$ cat config.mk
export PLATFORM = ihp-sg13g2
export DESIGN_NAME = wb_rr_arbiter
export DESIGN_NICKNAME = d
export VERILOG_FILES = /design/src/rtl/wb_arb_pkg.sv /design/src/rtl/wb_rr_picker.sv /design/src/rtl/wb_rr_arbiter.sv
export SDC_FILE = /design/constraint.sdc
export NUM_CORES = 1
export LEC_CHECK = 0
export BUFFER_PORTS_ARGS = -buffer_cell sg13g2_buf_2
export CORE_MARGIN = 30
export CORE_UTILIZATION = 38
export DETAILED_ROUTE_END_ITERATION = 10
export PLACE_DENSITY = 0.83
export RECOVER_POWER = 100
export SETUP_SLACK_MARGIN = 0.15
export SKIP_CTS_REPAIR_TIMING = 1
export SLEW_MARGIN = 20
export SYNTH_ARGS = -nofsm -noshare
export SYNTH_HDL_FRONTEND = slang
export SYNTH_HIERARCHICAL = 1
export SYNTH_SLANG_ARGS = --single-unit
$ cat constraint.sdc
create_clock -name clk -period 1.2 [get_ports clk]
set_input_delay 0.12 -clock clk [delete_from_list [all_inputs] [get_ports clk]]
set_output_delay 0.12 -clock clk [all_outputs]
set_load 0.05 [all_outputs]
$ cat src/rtl/wb_arb_pkg.sv
// Shared definitions for the Wishbone round-robin arbiter: FSM encodings,
// outstanding-counter sizing and the synthetic flush read data.
package wb_arb_pkg;

    localparam logic [1:0] ST_IDLE    = 2'd0;
    localparam logic [1:0] ST_GRANTED = 2'd1;
    localparam logic [1:0] ST_FLUSH   = 2'd2;

    // Read data returned with synthetic acks; sliced to the bus width by the user.
    localparam logic [63:0] FLUSH_DAT = '1;

    function automatic int unsigned out_width(input int unsigned max_out);
        return $clog2(max_out + 1);
    endfunction

endpackage

$ cat src/rtl/wb_rr_picker.sv
// Combinational round-robin picker: one-hot winner searching upward from last+1.
module rr_picker #(
    parameter int unsigned N  = 2,
    parameter int unsigned PW = 1
) (
    input  logic [N-1:0]  i_req,
    input  logic [PW-1:0] i_last,
    output logic [N-1:0]  o_gnt_c
);

    logic w_found;

    always_comb begin
        o_gnt_c = '0;
        w_found = 1'b0;
        for (int off = 1; off <= int'(N); off++) begin
            for (int i = 0; i < int'(N); i++) begin
                if (!w_found && i_req[i] && ((int'(i_last) + off) % int'(N)) == i) begin
                    o_gnt_c[i] = 1'b1;
                    w_found    = 1'b1;
                end
            end
        end
    end

endmodule

$ cat src/rtl/wb_rr_arbiter.sv
// Round-robin arbiter sharing one pipelined Wishbone slave between masters.
// Optional ack watchdog with synthetic-ack flush: define WB_ARB_TIMEOUT_EN.
module wb_rr_arbiter
    import wb_arb_pkg::*;
#(
    parameter int unsigned NUM_MASTERS     = 2,
    parameter int unsigned ADDR_BITS       = 8,
    parameter int unsigned BYTES           = 1,
    parameter int unsigned SEL_WIDTH       = 1,
    parameter int unsigned MAX_OUTSTANDING = 4,
    parameter int unsigned TIMEOUT_CYCLES  = 1024
) (
    input  logic                               clk,
    input  logic                               areset,
    input  logic [NUM_MASTERS*ADDR_BITS-1:0]   s_wb_addr,
    input  logic [NUM_MASTERS*BYTES*8-1:0]     s_wb_dat_m2s,
    input  logic [NUM_MASTERS-1:0]             s_wb_we,
    input  logic [NUM_MASTERS*SEL_WIDTH-1:0]   s_wb_sel,
    input  logic [NUM_MASTERS-1:0]             s_wb_stb,
    input  logic [NUM_MASTERS-1:0]             s_wb_cyc,
    output logic [NUM_MASTERS*BYTES*8-1:0]     s_wb_dat_s2m,
    output logic [NUM_MASTERS-1:0]             s_wb_ack,
    output logic [NUM_MASTERS-1:0]             s_wb_stall,
    output logic [ADDR_BITS-1:0]               m_wb_addr,
    output logic [BYTES*8-1:0]                 m_wb_dat_m2s,
    output logic                               m_wb_we,
    output logic [SEL_WIDTH-1:0]               m_wb_sel,
    output logic                               m_wb_stb,
    output logic                               m_wb_cyc,
    input  logic [BYTES*8-1:0]                 m_wb_dat_s2m,
    input  logic                               m_wb_ack,
    input  logic                               m_wb_stall,
    output logic [NUM_MASTERS-1:0]             grant
);

    localparam int unsigned DW = BYTES * 8;
    localparam int unsigned PW = (NUM_MASTERS > 1) ? $clog2(NUM_MASTERS) : 1;
    localparam int unsigned OW = out_width(MAX_OUTSTANDING);

    if (NUM_MASTERS < 2 || NUM_MASTERS > 8 || MAX_OUTSTANDING < 1 || TIMEOUT_CYCLES < 2 || BYTES > 8)
    begin : g_param_check
        $error("wb_rr_arbiter: unsupported parameter set");
    end

    logic [1:0]             r_state;
    logic [NUM_MASTERS-1:0] r_grant;
    logic [PW-1:0]          r_gidx;
    logic [PW-1:0]          r_last;
    logic [OW-1:0]          r_out;

    logic [1:0]             w_state_nxt;
    logic [NUM_MASTERS-1:0] w_grant_nxt;
    logic [PW-1:0]          w_gidx_nxt;
    logic [PW-1:0]          w_last_nxt;
    logic [OW-1:0]          w_out_nxt;

    logic [NUM_MASTERS-1:0] w_pick;
    logic [PW-1:0]          w_pick_idx;
    logic                   w_g_cyc;
    logic                   w_g_stb;
    logic                   w_g_we;
    logic [ADDR_BITS-1:0]   w_g_addr;
    logic [DW-1:0]          w_g_dat;
    logic [SEL_WIDTH-1:0]   w_g_sel;
    logic                   w_full;
    logic                   w_accept;
    logic                   w_ack_ok;
    logic                   w_flush;
    logic [DW-1:0]          w_dat;

    rr_picker #(
        .N  (NUM_MASTERS),
        .PW (PW)
    ) u_picker (
        .i_req   (s_wb_cyc),
        .i_last  (r_last),
        .o_gnt_c (w_pick)
    );

    // Mux the currently granted master's request fields and encode the pick.
    always_comb begin
        w_g_cyc    = 1'b0;
        w_g_stb    = 1'b0;
        w_g_we     = 1'b0;
        w_g_addr   = '0;
        w_g_dat    = '0;
        w_g_sel    = '0;
        w_pick_idx = '0;
        for (int i = 0; i < int'(NUM_MASTERS); i++) begin
            if (r_gidx == PW'(i)) begin
                w_g_cyc  = s_wb_cyc[i];
                w_g_stb  = s_wb_stb[i];
                w_g_we   = s_wb_we[i];
                w_g_addr = s_wb_addr[i*ADDR_BITS +: ADDR_BITS];
                w_g_dat  = s_wb_dat_m2s[i*DW +: DW];
                w_g_sel  = s_wb_sel[i*SEL_WIDTH +: SEL_WIDTH];
            end
            if (w_pick[i]) begin
                w_pick_idx = PW'(i);
            end
        end
    end

    assign w_full       = (r_out == OW'(MAX_OUTSTANDING));
    assign w_accept     = m_wb_stb && !m_wb_stall;
    assign w_ack_ok     = m_wb_ack && (r_out != '0);
    assign w_flush      = (r_state == ST_FLUSH);
    assign w_dat        = w_flush ? FLUSH_DAT[DW-1:0] : m_wb_dat_s2m;
    assign s_wb_dat_s2m = {NUM_MASTERS{w_dat}};
    assign grant        = r_grant;
    assign m_wb_addr    = w_g_addr;
    assign m_wb_dat_m2s = w_g_dat;
    assign m_wb_we      = w_g_we;
    assign m_wb_sel     = w_g_sel;

    // Bus-side outputs follow the granted master live so a cyc drop is seen at once.
    always_comb begin
        m_wb_cyc   = 1'b0;
        m_wb_stb   = 1'b0;
        s_wb_ack   = '0;
        s_wb_stall = '1;
        case (r_state)
            ST_GRANTED: begin
                m_wb_cyc   = w_g_cyc;
                m_wb_stb   = w_g_cyc && w_g_stb && !w_full;
                s_wb_ack   = w_ack_ok ? r_grant : '0;
                s_wb_stall = ~r_grant | (r_grant & {NUM_MASTERS{m_wb_stall || w_full}});
            end
`ifdef WB_ARB_TIMEOUT_EN
            ST_FLUSH: begin
                s_wb_ack = (r_out != '0) ? r_grant : '0;
            end
`endif
            default: begin
                m_wb_cyc = 1'b0;
            end
        endcase
    end

`ifdef WB_ARB_TIMEOUT_EN
    localparam int unsigned TW = $clog2(TIMEOUT_CYCLES + 1);

    logic [TW-1:0] r_timer;
    logic [TW-1:0] w_timer_nxt;
    logic          w_timeout;

    // Watchdog runs only while the slave owes acks and restarts on every ack.
    always_comb begin
        w_timer_nxt = '0;
        if (r_state == ST_GRANTED && w_g_cyc && r_out != '0 && !m_wb_ack) begin
            w_timer_nxt = r_timer + TW'(1);
        end
    end

    assign w_timeout = (r_state == ST_GRANTED) && (r_out != '0) && !m_wb_ack &&
                       (r_timer == TW'(TIMEOUT_CYCLES - 1));

    always_ff @(posedge clk or posedge areset) begin
        if (areset) begin
            r_timer <= '0;
        end else begin
            r_timer <= w_timer_nxt;
        end
    end
`endif

    always_comb begin
        w_state_nxt = r_state;
        w_grant_nxt = r_grant;
        w_gidx_nxt  = r_gidx;
        w_last_nxt  = r_last;
        w_out_nxt   = r_out;
        case (r_state)
            ST_IDLE: begin
                w_out_nxt = '0;
                if (|s_wb_cyc) begin
                    w_state_nxt = ST_GRANTED;
                    w_grant_nxt = w_pick;
                    w_gidx_nxt  = w_pick_idx;
                end
            end
            ST_GRANTED: begin
                if (!w_g_cyc) begin
                    w_state_nxt = ST_IDLE;
                    w_grant_nxt = '0;
                    w_last_nxt  = r_gidx;
                    w_out_nxt   = '0;
                end else begin
                    if (w_accept && !w_ack_ok) begin
                        w_out_nxt = r_out + OW'(1);
                    end else if (!w_accept && w_ack_ok) begin
                        w_out_nxt = r_out - OW'(1);
                    end
`ifdef WB_ARB_TIMEOUT_EN
                    if (w_timeout) begin
                        w_state_nxt = ST_FLUSH;
                    end
`endif
                end
            end
`ifdef WB_ARB_TIMEOUT_EN
            // One synthetic ack per cycle until nothing is owed, then a fresh cycle.
            ST_FLUSH: begin
                if (!w_g_cyc) begin
                    w_state_nxt = ST_IDLE;
                    w_grant_nxt = '0;
                    w_last_nxt  = r_gidx;
                    w_out_nxt   = '0;
                end else begin
                    if (r_out != '0) begin
                        w_out_nxt = r_out - OW'(1);
                    end
                    if (r_out <= OW'(1)) begin
                        w_state_nxt = ST_GRANTED;
                    end
                end
            end
`endif
            default: begin
                w_state_nxt = ST_IDLE;
                w_grant_nxt = '0;
                w_out_nxt   = '0;
            end
        endcase
    end

    always_ff @(posedge clk or posedge areset) begin
        if (areset) begin
            r_state <= ST_IDLE;
            r_grant <= '0;
            r_gidx  <= '0;
            r_last  <= PW'(NUM_MASTERS - 1);
            r_out   <= '0;
        end else begin
            r_state <= w_state_nxt;
            r_grant <= w_grant_nxt;
            r_gidx  <= w_gidx_nxt;
            r_last  <= w_last_nxt;
            r_out   <= w_out_nxt;
        end
    end

endmodule

Word-level counts from Yosys, hierarchy flattened
Index checks and enable logic that the tools add are counted.
{ "word_totals": {"regBits": 9, "inputBits": 52, "n_memories": 0, "mem_bits_rw": 0, "romBits": 0, "latch_bits": 0} }
{ "classes": {"order_cmp": 0, "addsub": 4, "n_bitwise": 6, "eq_ne": 8, "div_mod_pow": 0, "mux": 28, "n_reduce_logical": 29, "multipliers": 0, "n_shift": 0} }
{ "op_table": {"columns": ["cell", "count"], "rows": [
  ["logical NOT 32 bit", 2],
  ["2-to-1 mux 8 bit", 3],
  ["logical AND 1 bit", 13],
  ["2-to-1 mux 1 bit", 13],
  ["2-to-1 mux 2 bit", 6],
  ["2-to-1 mux 3 bit", 4],
  ["one-hot mux 2 bit (2 select lines)", 2],
  ["logical NOT 1 bit", 7],
  ["== test 2 bit, second input constant", 3],
  ["AND reduction 2 bit", 3],
  ["!= test 2 bit, second input constant", 2],
  ["!= test 4 bit, second input constant", 1],
  ["adder 3 x 1 -> 3 bit, second input constant", 1],
  ["== test 3 bit, second input constant", 1],
  ["nonzero test 3 bit", 1],
  ["subtractor 3 x 1 -> 3 bit, second input constant", 1],
  ["adder 1 bit, second input constant", 2],
  ["AND 1 bit, first input constant", 2],
  ["AND 2 bit", 1],
  ["== test 2 x 1 -> 1 bit, second input constant", 1],
  ["logical NOT 2 bit", 1],
  ["NOT 2 bit", 1],
  ["bitwise OR 2 bit", 1],
  ["OR reduction 2 bit", 1],
  ["2 further kinds", 2]
]} }

Longest topological paths before layout
Gate-level depths: netlist of run 1.
{ "depth": {"depth_word": 19, "mapped_depth": 6, "ltp_nobuf": 5} }

Modules after synthesis
Netlist of run 1, hierarchy kept.
{ "by_module_without_submodules": {"columns": ["module", "area_per_inst_um2", "cells_per_inst", "n_inst"], "rows": [
  ["wb_rr_arbiter", 1451.5, 109, 1],
  ["rr_picker", 32.7, 4, 1]
]} }

Least setup slack after synthesis of run 1
No wires, ideal clock.
{ "synth_path": {"kind": "flip-flop to output port", "startpoint": "register r_gidx", "endpoint": "output m_wb_stb", "slack_ps": 37, "required_time_ps": 1080, "path_stages_with_launch": 5, "path_buffers": 1, "t_arrival_ps": 1043, "cell_sequence": "dfrbpq_1 buf_8 mux2_1 nand2_1 nor3_1"} }
{ "synth_via": {"elab_chain_len": 4} }
{ "synth_lines": {"columns": ["element", "line", "source"], "rows": [
  ["start, declared", "wb_rr_arbiter.sv:47", "logic [PW-1:0] r_gidx;"],
  ["start signal, assigned", "wb_rr_arbiter.sv:237", "r_gidx <= w_gidx_nxt;"],
  ["2-to-1 mux 1 bit", "wb_rr_arbiter.sv:90", "if (r_gidx == PW'(i)) begin"],
  ["logical AND 1 bit * (2 in a row)", "wb_rr_arbiter.sv:125", "m_wb_stb = w_g_cyc && w_g_stb && !w_full;"],
  ["2-to-1 mux 1 bit *", "wb_rr_arbiter.sv:122", "case (r_state)"],
  ["end, declared", "wb_rr_arbiter.sv:28", "output logic m_wb_stb,"]
]} }
Mark *: on every way between the ends. The rest lies on a longest branch, timed or not.

Worst setup path after layout of run 1
{ "layout_path": {"startpoint": "register r_gidx", "endpoint": "output m_wb_addr[7]"} }
{ "layout_via": {"elab_chain_len": 1} }
{ "layout_lines": {"columns": ["element", "line", "source"], "rows": [
  ["2-to-1 mux 8 bit", "wb_rr_arbiter.sv:90", null],
  ["end, declared", "wb_rr_arbiter.sv:24", "output logic [ADDR_BITS-1:0] m_wb_addr,"]
]} }
Every way passes these cells.

==> results.json, run 1 <==
{
  "status": "finished, final reports clean",
  "final_hold_viol_count": 0,
  "ys_warn_count": 4,
  "tap-cell-count": 0,
  "place.gp.congestion": 0.611,
  "worst-r2r-cell-count": 5,
  "drive_gt1_share_pct": 40.1,
  "die_height_um": 122,
  "die_w_um": 122,
  "clk_pin_slew_worst_paths_ns": 0.06,
  "setup_viol": 0,
  "fanout_violations": 0,
  "metal2_usage_pct": 15.2,
  "cp.required_ns": 1.08,
  "cts_max_level": 1,
  "synth_cell_type_count": 22,
  "hp-start": "s_wb_cyc[1]",
  "grtUsagemetal4_pct": 0.0599,
  "finalCriticalPeriod_ns": 1.08,
  "hold_end": "r_last",
  "regToRegSetupSlack_ns": 0.15,
  "ys_ff_latch": 8,
  "syn-num-nets": 165,
  "grt_pass1_vias": 970,
  "start_kind": "flip-flop",
  "viasPerCell": 5.90,
  "crit_arrival_ns": 0.96,
  "filler_cell_count": 222,
  "postSynthCellCount": 113,
  "relSlewSlack_pct": 90.4,
  "initial_core_util_pct": 39.6,
  "r2r-start": "r_gidx",
  "wirelength_mm": 5.95,
  "timing.fmax_mhz": 926,
  "cts_buffer_depth": 2,
  "grt_usage_pct": 5.16,
  "power_density_mw_per_mm2": 765,
  "drt_pass1_iterations": 4,
  "nNetsFinal": 226,
  "synth-main-ff-cell": "dfrbpq_1",
  "gr-total-overflow": 0,
  "n_antenna_cell": 0,
  "finClkSkew_ns": 0.00739,
  "tightest_slew_ns": 0.242,
  "syn_to_final_growth_pct": 39.1,
  "hpwl_mm": 5.21,
  "r2r-end": "r_out[2]",
  "grt_pass1_wl_mm": 8.15,
  "wl_per_cell_um": 34.6,
  "rsz0062_at_grt": "yes",
  "hp-class": "input port to flip-flop",
  "route.detailed.drc": 0,
  "final_antenna_net_count": 0,
  "clock_latency_ns": 0.16,
  "endpoint_kind": "primary output",
  "dieArea_mm2": 0.0150,
  "tritoncts.num_buffers": 3,
  "core_area_mm2": 0.00374,
  "min_period_over_period_pct": 90.0,
  "final-max-slew-violation-count": 0,
  "crit_fanout": 7,
  "clkSinkCount": 8,
  "whs_path_depth": 3,
  "crit_type": "flip-flop to primary output",
  "grt_max_degree": 9,
  "ys_seq_area_share_pct": 26.4,
  "yosysTopAreaCell": "dfrbpq_1",
  "use_metal3_pct": 6.46,
  "power_leakage_uw": 0.119,
  "worst_slack_ns": 0.120,
  "antenna_found_initial": 0,
  "place_ws_ns": 0.0887,
  "netlist_top_cells_area": "dfrbpq_1, mux2_1, buf_1",
  "netlist.area_leader.share_pct": 26.4,
  "drv_cap": 0,
  "num_rows": 16,
  "port_buffers": 69,
  "root_buffer": "buf_2",
  "busiest_layer": "Metal2",
  "tritoncts": "built",
  "avgSynthCellArea_um2": 13.1,
  "drt_iter0_drc": 68,
  "fin_util_pct": 55.1,
  "vias": 1015,
  "io_pins": 94,
  "vdd_ir_drop_max_v": 0.00480,
  "mappedNetlistArea_mm2": 0.00148
}
-- report_power, final --
part / internal [uW] / switching, uW
logic: 390 / 610
registers: 432 / 38.5
clock network: 49.5 / 59.9
total: 872 / 708
-- cells in the mapped netlist, types with 3 or more instances --
| master | n |
|---|---|
| a21oi_1 | 8 |
| and2_1 | 4 |
| buf_1 | 19 |
| dfrbpq_1 | 8 |
| inv_1 | 12 |
| mux2_1 | 20 |
| nand2_1 | 5 |
| nand2b_1 | 3 |
| nand4_1 | 3 |
| nor2_1 | 8 |
| nor2b_1 | 3 |
| nor3_1 | 3 |
| o21ai_1 | 7 |
-- logic make-up after synthesis --
kind of cell / share of synthesized area [%]
AO/OA/AOI/OAI: 11.0
buffers and inverters: 15.3
flip-flops: 26.4
AND/OR/NAND/NOR: 21.9
XOR/XNOR: 0.978
multiplexers: 24.4
-- metal layers --
metal   up-vias  share of wire (%)  wire length [um]
Metal1      492                  -                 -
Metal2      483                 61              3620
Metal3       40                 34              2050
Metal4        0                4.7               277
Metal5        -                  0                 0
-- state kept, by name (all words and copies together), names as in the netlist --
name,flops
r_state,1
grant,2
r_out,3
r_gidx,1
r_last,1
-- placed cells by master, fill, tap and decap left out --
cell type  instances
nor3_1             1
buf_4              5
mux2_1            19
buf_8              1
and2_2             1
nor2_1             8
a21oi_1            8
and2_1             3
nor2b_2            1
nand4_1            3
buf_1             20
nor2b_1            2
nor3_2             2
dfrbpq_2           4
and4_1             1
xnor2_1            1
and3_1             1
inv_1             11
o21ai_1            7
buf_2             53
dfrbpq_1           4
nand3b_1           1
mux2_2             1
a21o_1             1
inv_2              1
a221oi_1           1
nand2b_1           3
nand3_1            2
nand2_1            5
nor4_1             1
-- through the flow --
step	TNS (ns)	cells	power [uW]	hold WS [ns]	instance area (um2)
2_1_floorplan	0	113	1230	0.254	1490
3_3_place_gp	0	167	1410	0.240	1990
3_5_place_dp	0	167	1430	0.240	1990
4_1_cts	-0.602	170	1540	0.225	2020
5_1_grt	0	172	1640	0.241	2060
6_report	0	172	1580	0.230	2060
-- worst max-delay path by stage --
stage                      start      endpoint  slack (ns)  cells after the start
final                     r_gidx  m_wb_addr[7]        0.12                      4
after global routing      r_gidx      r_out[2]        0.06                      5
after CTS                 r_gidx  m_wb_addr[7]        -0.1                      4
after detailed placement  r_gidx  m_wb_addr[7]        0.09                      4
after global placement    r_gidx  m_wb_addr[4]        0.17                      4
after floorplan           r_gidx      r_out[2]        0.17                      5
-- worst max-delay path: stages (launching register included) --
cell      delay [ns]
dfrbpq_2        0.23
buf_4           0.12
buf_4           0.13
mux2_1          0.20
buf_4           0.13
-- layout make-up --
type | instances | area, um2 | share of cell area [%]
flip-flops and latches | 8 | 399 | 19.3
repair buffers | 76 | 695 | 33.7
clock buffers | 3 | 27.2 | 1.32
multi-input cells | 73 | 876 | 42.4
inverters | 12 | 67.1 | 3.25
(Power assumes the default switching activity.)
==> run 2: changes to the inputs <==
Settings changed: ABC_AREA from default to 1, CORE_AREA from default to 30 30 93 96, CORE_MARGIN 30 to default, CORE_UTILIZATION 38 to default, DIE_AREA from default to 0 0 123 126, PLACE_DENSITY 0.83 to 0.8.
==> run 2 against run 1 <==
  * Synthesized cell count is 3.5% lower
  * Wire length is 9.6% lower
  * First-iteration DRC count fell by 59%
  * Sequential power increased by 17%
  * Clock skew shrank 0.0010 ns
  * Largest power group unchanged
  * Highest routed layer unchanged
  * Global-route usage shrank 0.80 points
  * Cell area down 1.7%
==> results.json, run 2 <==
{
  "grt_pass1_vias": 867,
  "wl_per_cell_um": 31.3,
  "regMostFlops": "r_out",
  "whs_ns": 0.219,
  "fin_setup_tns_ns": 0,
  "synth_cell_type_count": 19,
  "viasPerCell": 5.24,
  "clock_latency_ns": 0.16,
  "vias": 902,
  "worst_slack_ns": 0.129,
  "grt_usage_pct": 4.36,
  "final-max-slew-violation-count": 0,
  "hpwl_mm": 4.55,
  "netlist_top_cells_area": "dfrbpq_1, mux2_1, nand2_1",
  "place_ws_ns": 0.127,
  "fanout_violations": 0,
  "drv_cap": 0,
  "syn-num-nets": 161,
  "root_buffer": "buf_2",
  "cts_max_level": 1,
  "avgSynthCellArea_um2": 12.9,
  "antenna_found_initial": 0,
  "wl_metal3_mm": 1.39,
  "ys_seq_area_share_pct": 27.9,
  "syn_to_final_growth_pct": 44.6,
  "gr-total-overflow": 0,
  "relSlewSlack_pct": 89.6,
  "rsz0062_at_grt": "yes",
  "dieArea_mm2": 0.0155,
  "yosysMostFrequentCell": "nand2_1",
  "cts_buffer_depth": 2,
  "power_density_mw_per_mm2": 911,
  "grt_max_degree": 9,
  "endpoint_kind": "primary output",
  "largest_register_ffs": 3,
  "max_stage_delay_ns": 0.24,
  "path_cells": "buf_8, buf_8, mux2_1, buf_1",
  "clk_pin_slew_worst_paths_ns": 0.05,
  "final_antenna_net_count": 0,
  "critPathMostFrequentCell": "buf_8",
  "min_period_over_period_pct": 89.3,
  "n_antenna_cell": 0,
  "netlist.area_leader.share_pct": 27.9,
  "grt_pass1_wl_mm": 6.85,
  "cp.required_ns": 1.08,
  "critPathTopFamily": "buffers and inverters",
  "clkSinkCount": 8,
  "hp-start": "s_wb_cyc[0]",
  "place.gp.congestion": 0.507,
  "drive_gt1_share_pct": 42.4,
  "drt_iter0_drc": 28,
  "finalCriticalPeriod_ns": 1.07,
  "worst-r2r-cell-count": 10,
  "tightest_slew_ns": 0.261,
  "r2r-start": "r_gidx",
  "power_leakage_uw": 0.131,
  "wirelength_mm": 5.38,
  "status": "finished, final reports clean",
  "tritoncts.num_buffers": 3,
  "die_height_um": 126,
  "finClkSkew_ns": 0.00634,
  "r2r-end": "r_out[0]",
  "top_layer": "Metal4",
  "initial_core_util_pct": 35.0,
  "route.detailed.drc": 0,
  "hold_end": "grant[0]",
  "timing.fmax_mhz": 933,
  "tritoncts": "built",
  "ys_warn_count": 4,
  "final_common_cell": "buf_2",
  "slowest_stage": "dfrbpq_2",
  "num_rows": 17,
  "port_buffers": 69,
  "hp-class": "input port to flip-flop",
  "synth-main-ff-cell": "dfrbpq_1",
  "crit_type": "flip-flop to primary output",
  "wl_metal4_um": 155,
  "vdd_ir_drop_max_v": 0.00523,
  "start_kind": "flip-flop",
  "mappedNetlistArea_mm2": 0.00140,
  "ys_ff_latch": 8,
  "postSynthCellCount": 109,
  "whs_path_depth": 5,
  "setup_viol": 0,
  "critPathBufInv": 3,
  "crit_fanout": 8,
  "drt_pass1_iterations": 4,
  "mostFrequentLayoutCells": "buf_2, buf_1, mux2_1",
  "crit_arrival_ns": 0.95,
  "core_area_mm2": 0.00401,
  "io_pins": 94,
  "regToRegSetupSlack_ns": 0.15,
  "tap-cell-count": 0,
  "netlist_top_cells_count": "nand2_1, mux2_1, buf_1, inv_1, dfrbpq_1",
  "die_w_um": 123,
  "yosysTopAreaCell": "dfrbpq_1",
  "drt-metal2-wl_mm": 3.83,
  "nNetsFinal": 225,
  "final_hold_viol_count": 0
}
## run 2: worst max path at each step
stage                 from  slack, ns  depth (start not counted)              end
2_1_floorplan       r_gidx       0.09                         10         r_out[0]
3_3_place_gp   s_wb_cyc[1]       0.17                         10         r_out[0]
3_5_place_dp        r_gidx       0.13                          4  m_wb_dat_m2s[6]
4_1_cts             r_gidx      -0.05                          4  m_wb_dat_m2s[6]
5_1_grt             r_gidx       0.06                          4  m_wb_dat_m2s[5]
6_report            r_gidx       0.13                          4  m_wb_dat_m2s[5]
## run 2: layout make-up
| class | count | area [um2] |
|---|---|---|
| Inverter | 15 | 96.2 |
| Timing Repair Buffer | 77 | 704 |
| Clock buffer | 4 | 34.5 |
| Multi-Input combinational cell | 68 | 798 |
| Fill cell | 273 | 1980 |
| Sequential cell | 8 | 397 |
## run 2: worst register-to-register path: cells and delay by family, from the launching register on
kind | cells | stage delay, ns
AND/OR/NAND/NOR | 8 | 0.52
flip-flops | 1 | 0.23
XOR/XNOR | 1 | 0.15
buffers and inverters | 1 | 0.04
## run 2: where the power goes
part / switching [uW] / internal [uW] / total, uW
Combinational: 741 / 442 / 1180
Sequential: 58.0 / 490 / 548
Clock: 60.0 / 58.7 / 119
## run 2: through the flow
step	cells	area [um2]	utilization [%]	total power (uW)
2_1_floorplan	109	1410	-	1400
3_5_place_dp	163	1920	47.9	1650
4_1_cts	167	1960	48.8	1770
6_report	172	2030	50.6	1850
5_1_grt	172	2030	50.6	1950
3_3_place_gp	163	1920	47.9	1640
## run 2: routing by layer
metal   GRT usage [%]  vias to the layer above
Metal3           4.57                       18
Metal1              -                      468
Metal2           14.1                      416
Metal4         0.0598                        0
Metal5              0                        -
## run 2: logic make-up after synthesis
group / share of synthesized area (%)
AO/OA/AOI/OAI: 5.30
multiplexers: 23.3
XOR/XNOR: 2.07
flip-flops: 27.9
AND/OR/NAND/NOR: 25.2
buffers and inverters: 16.3
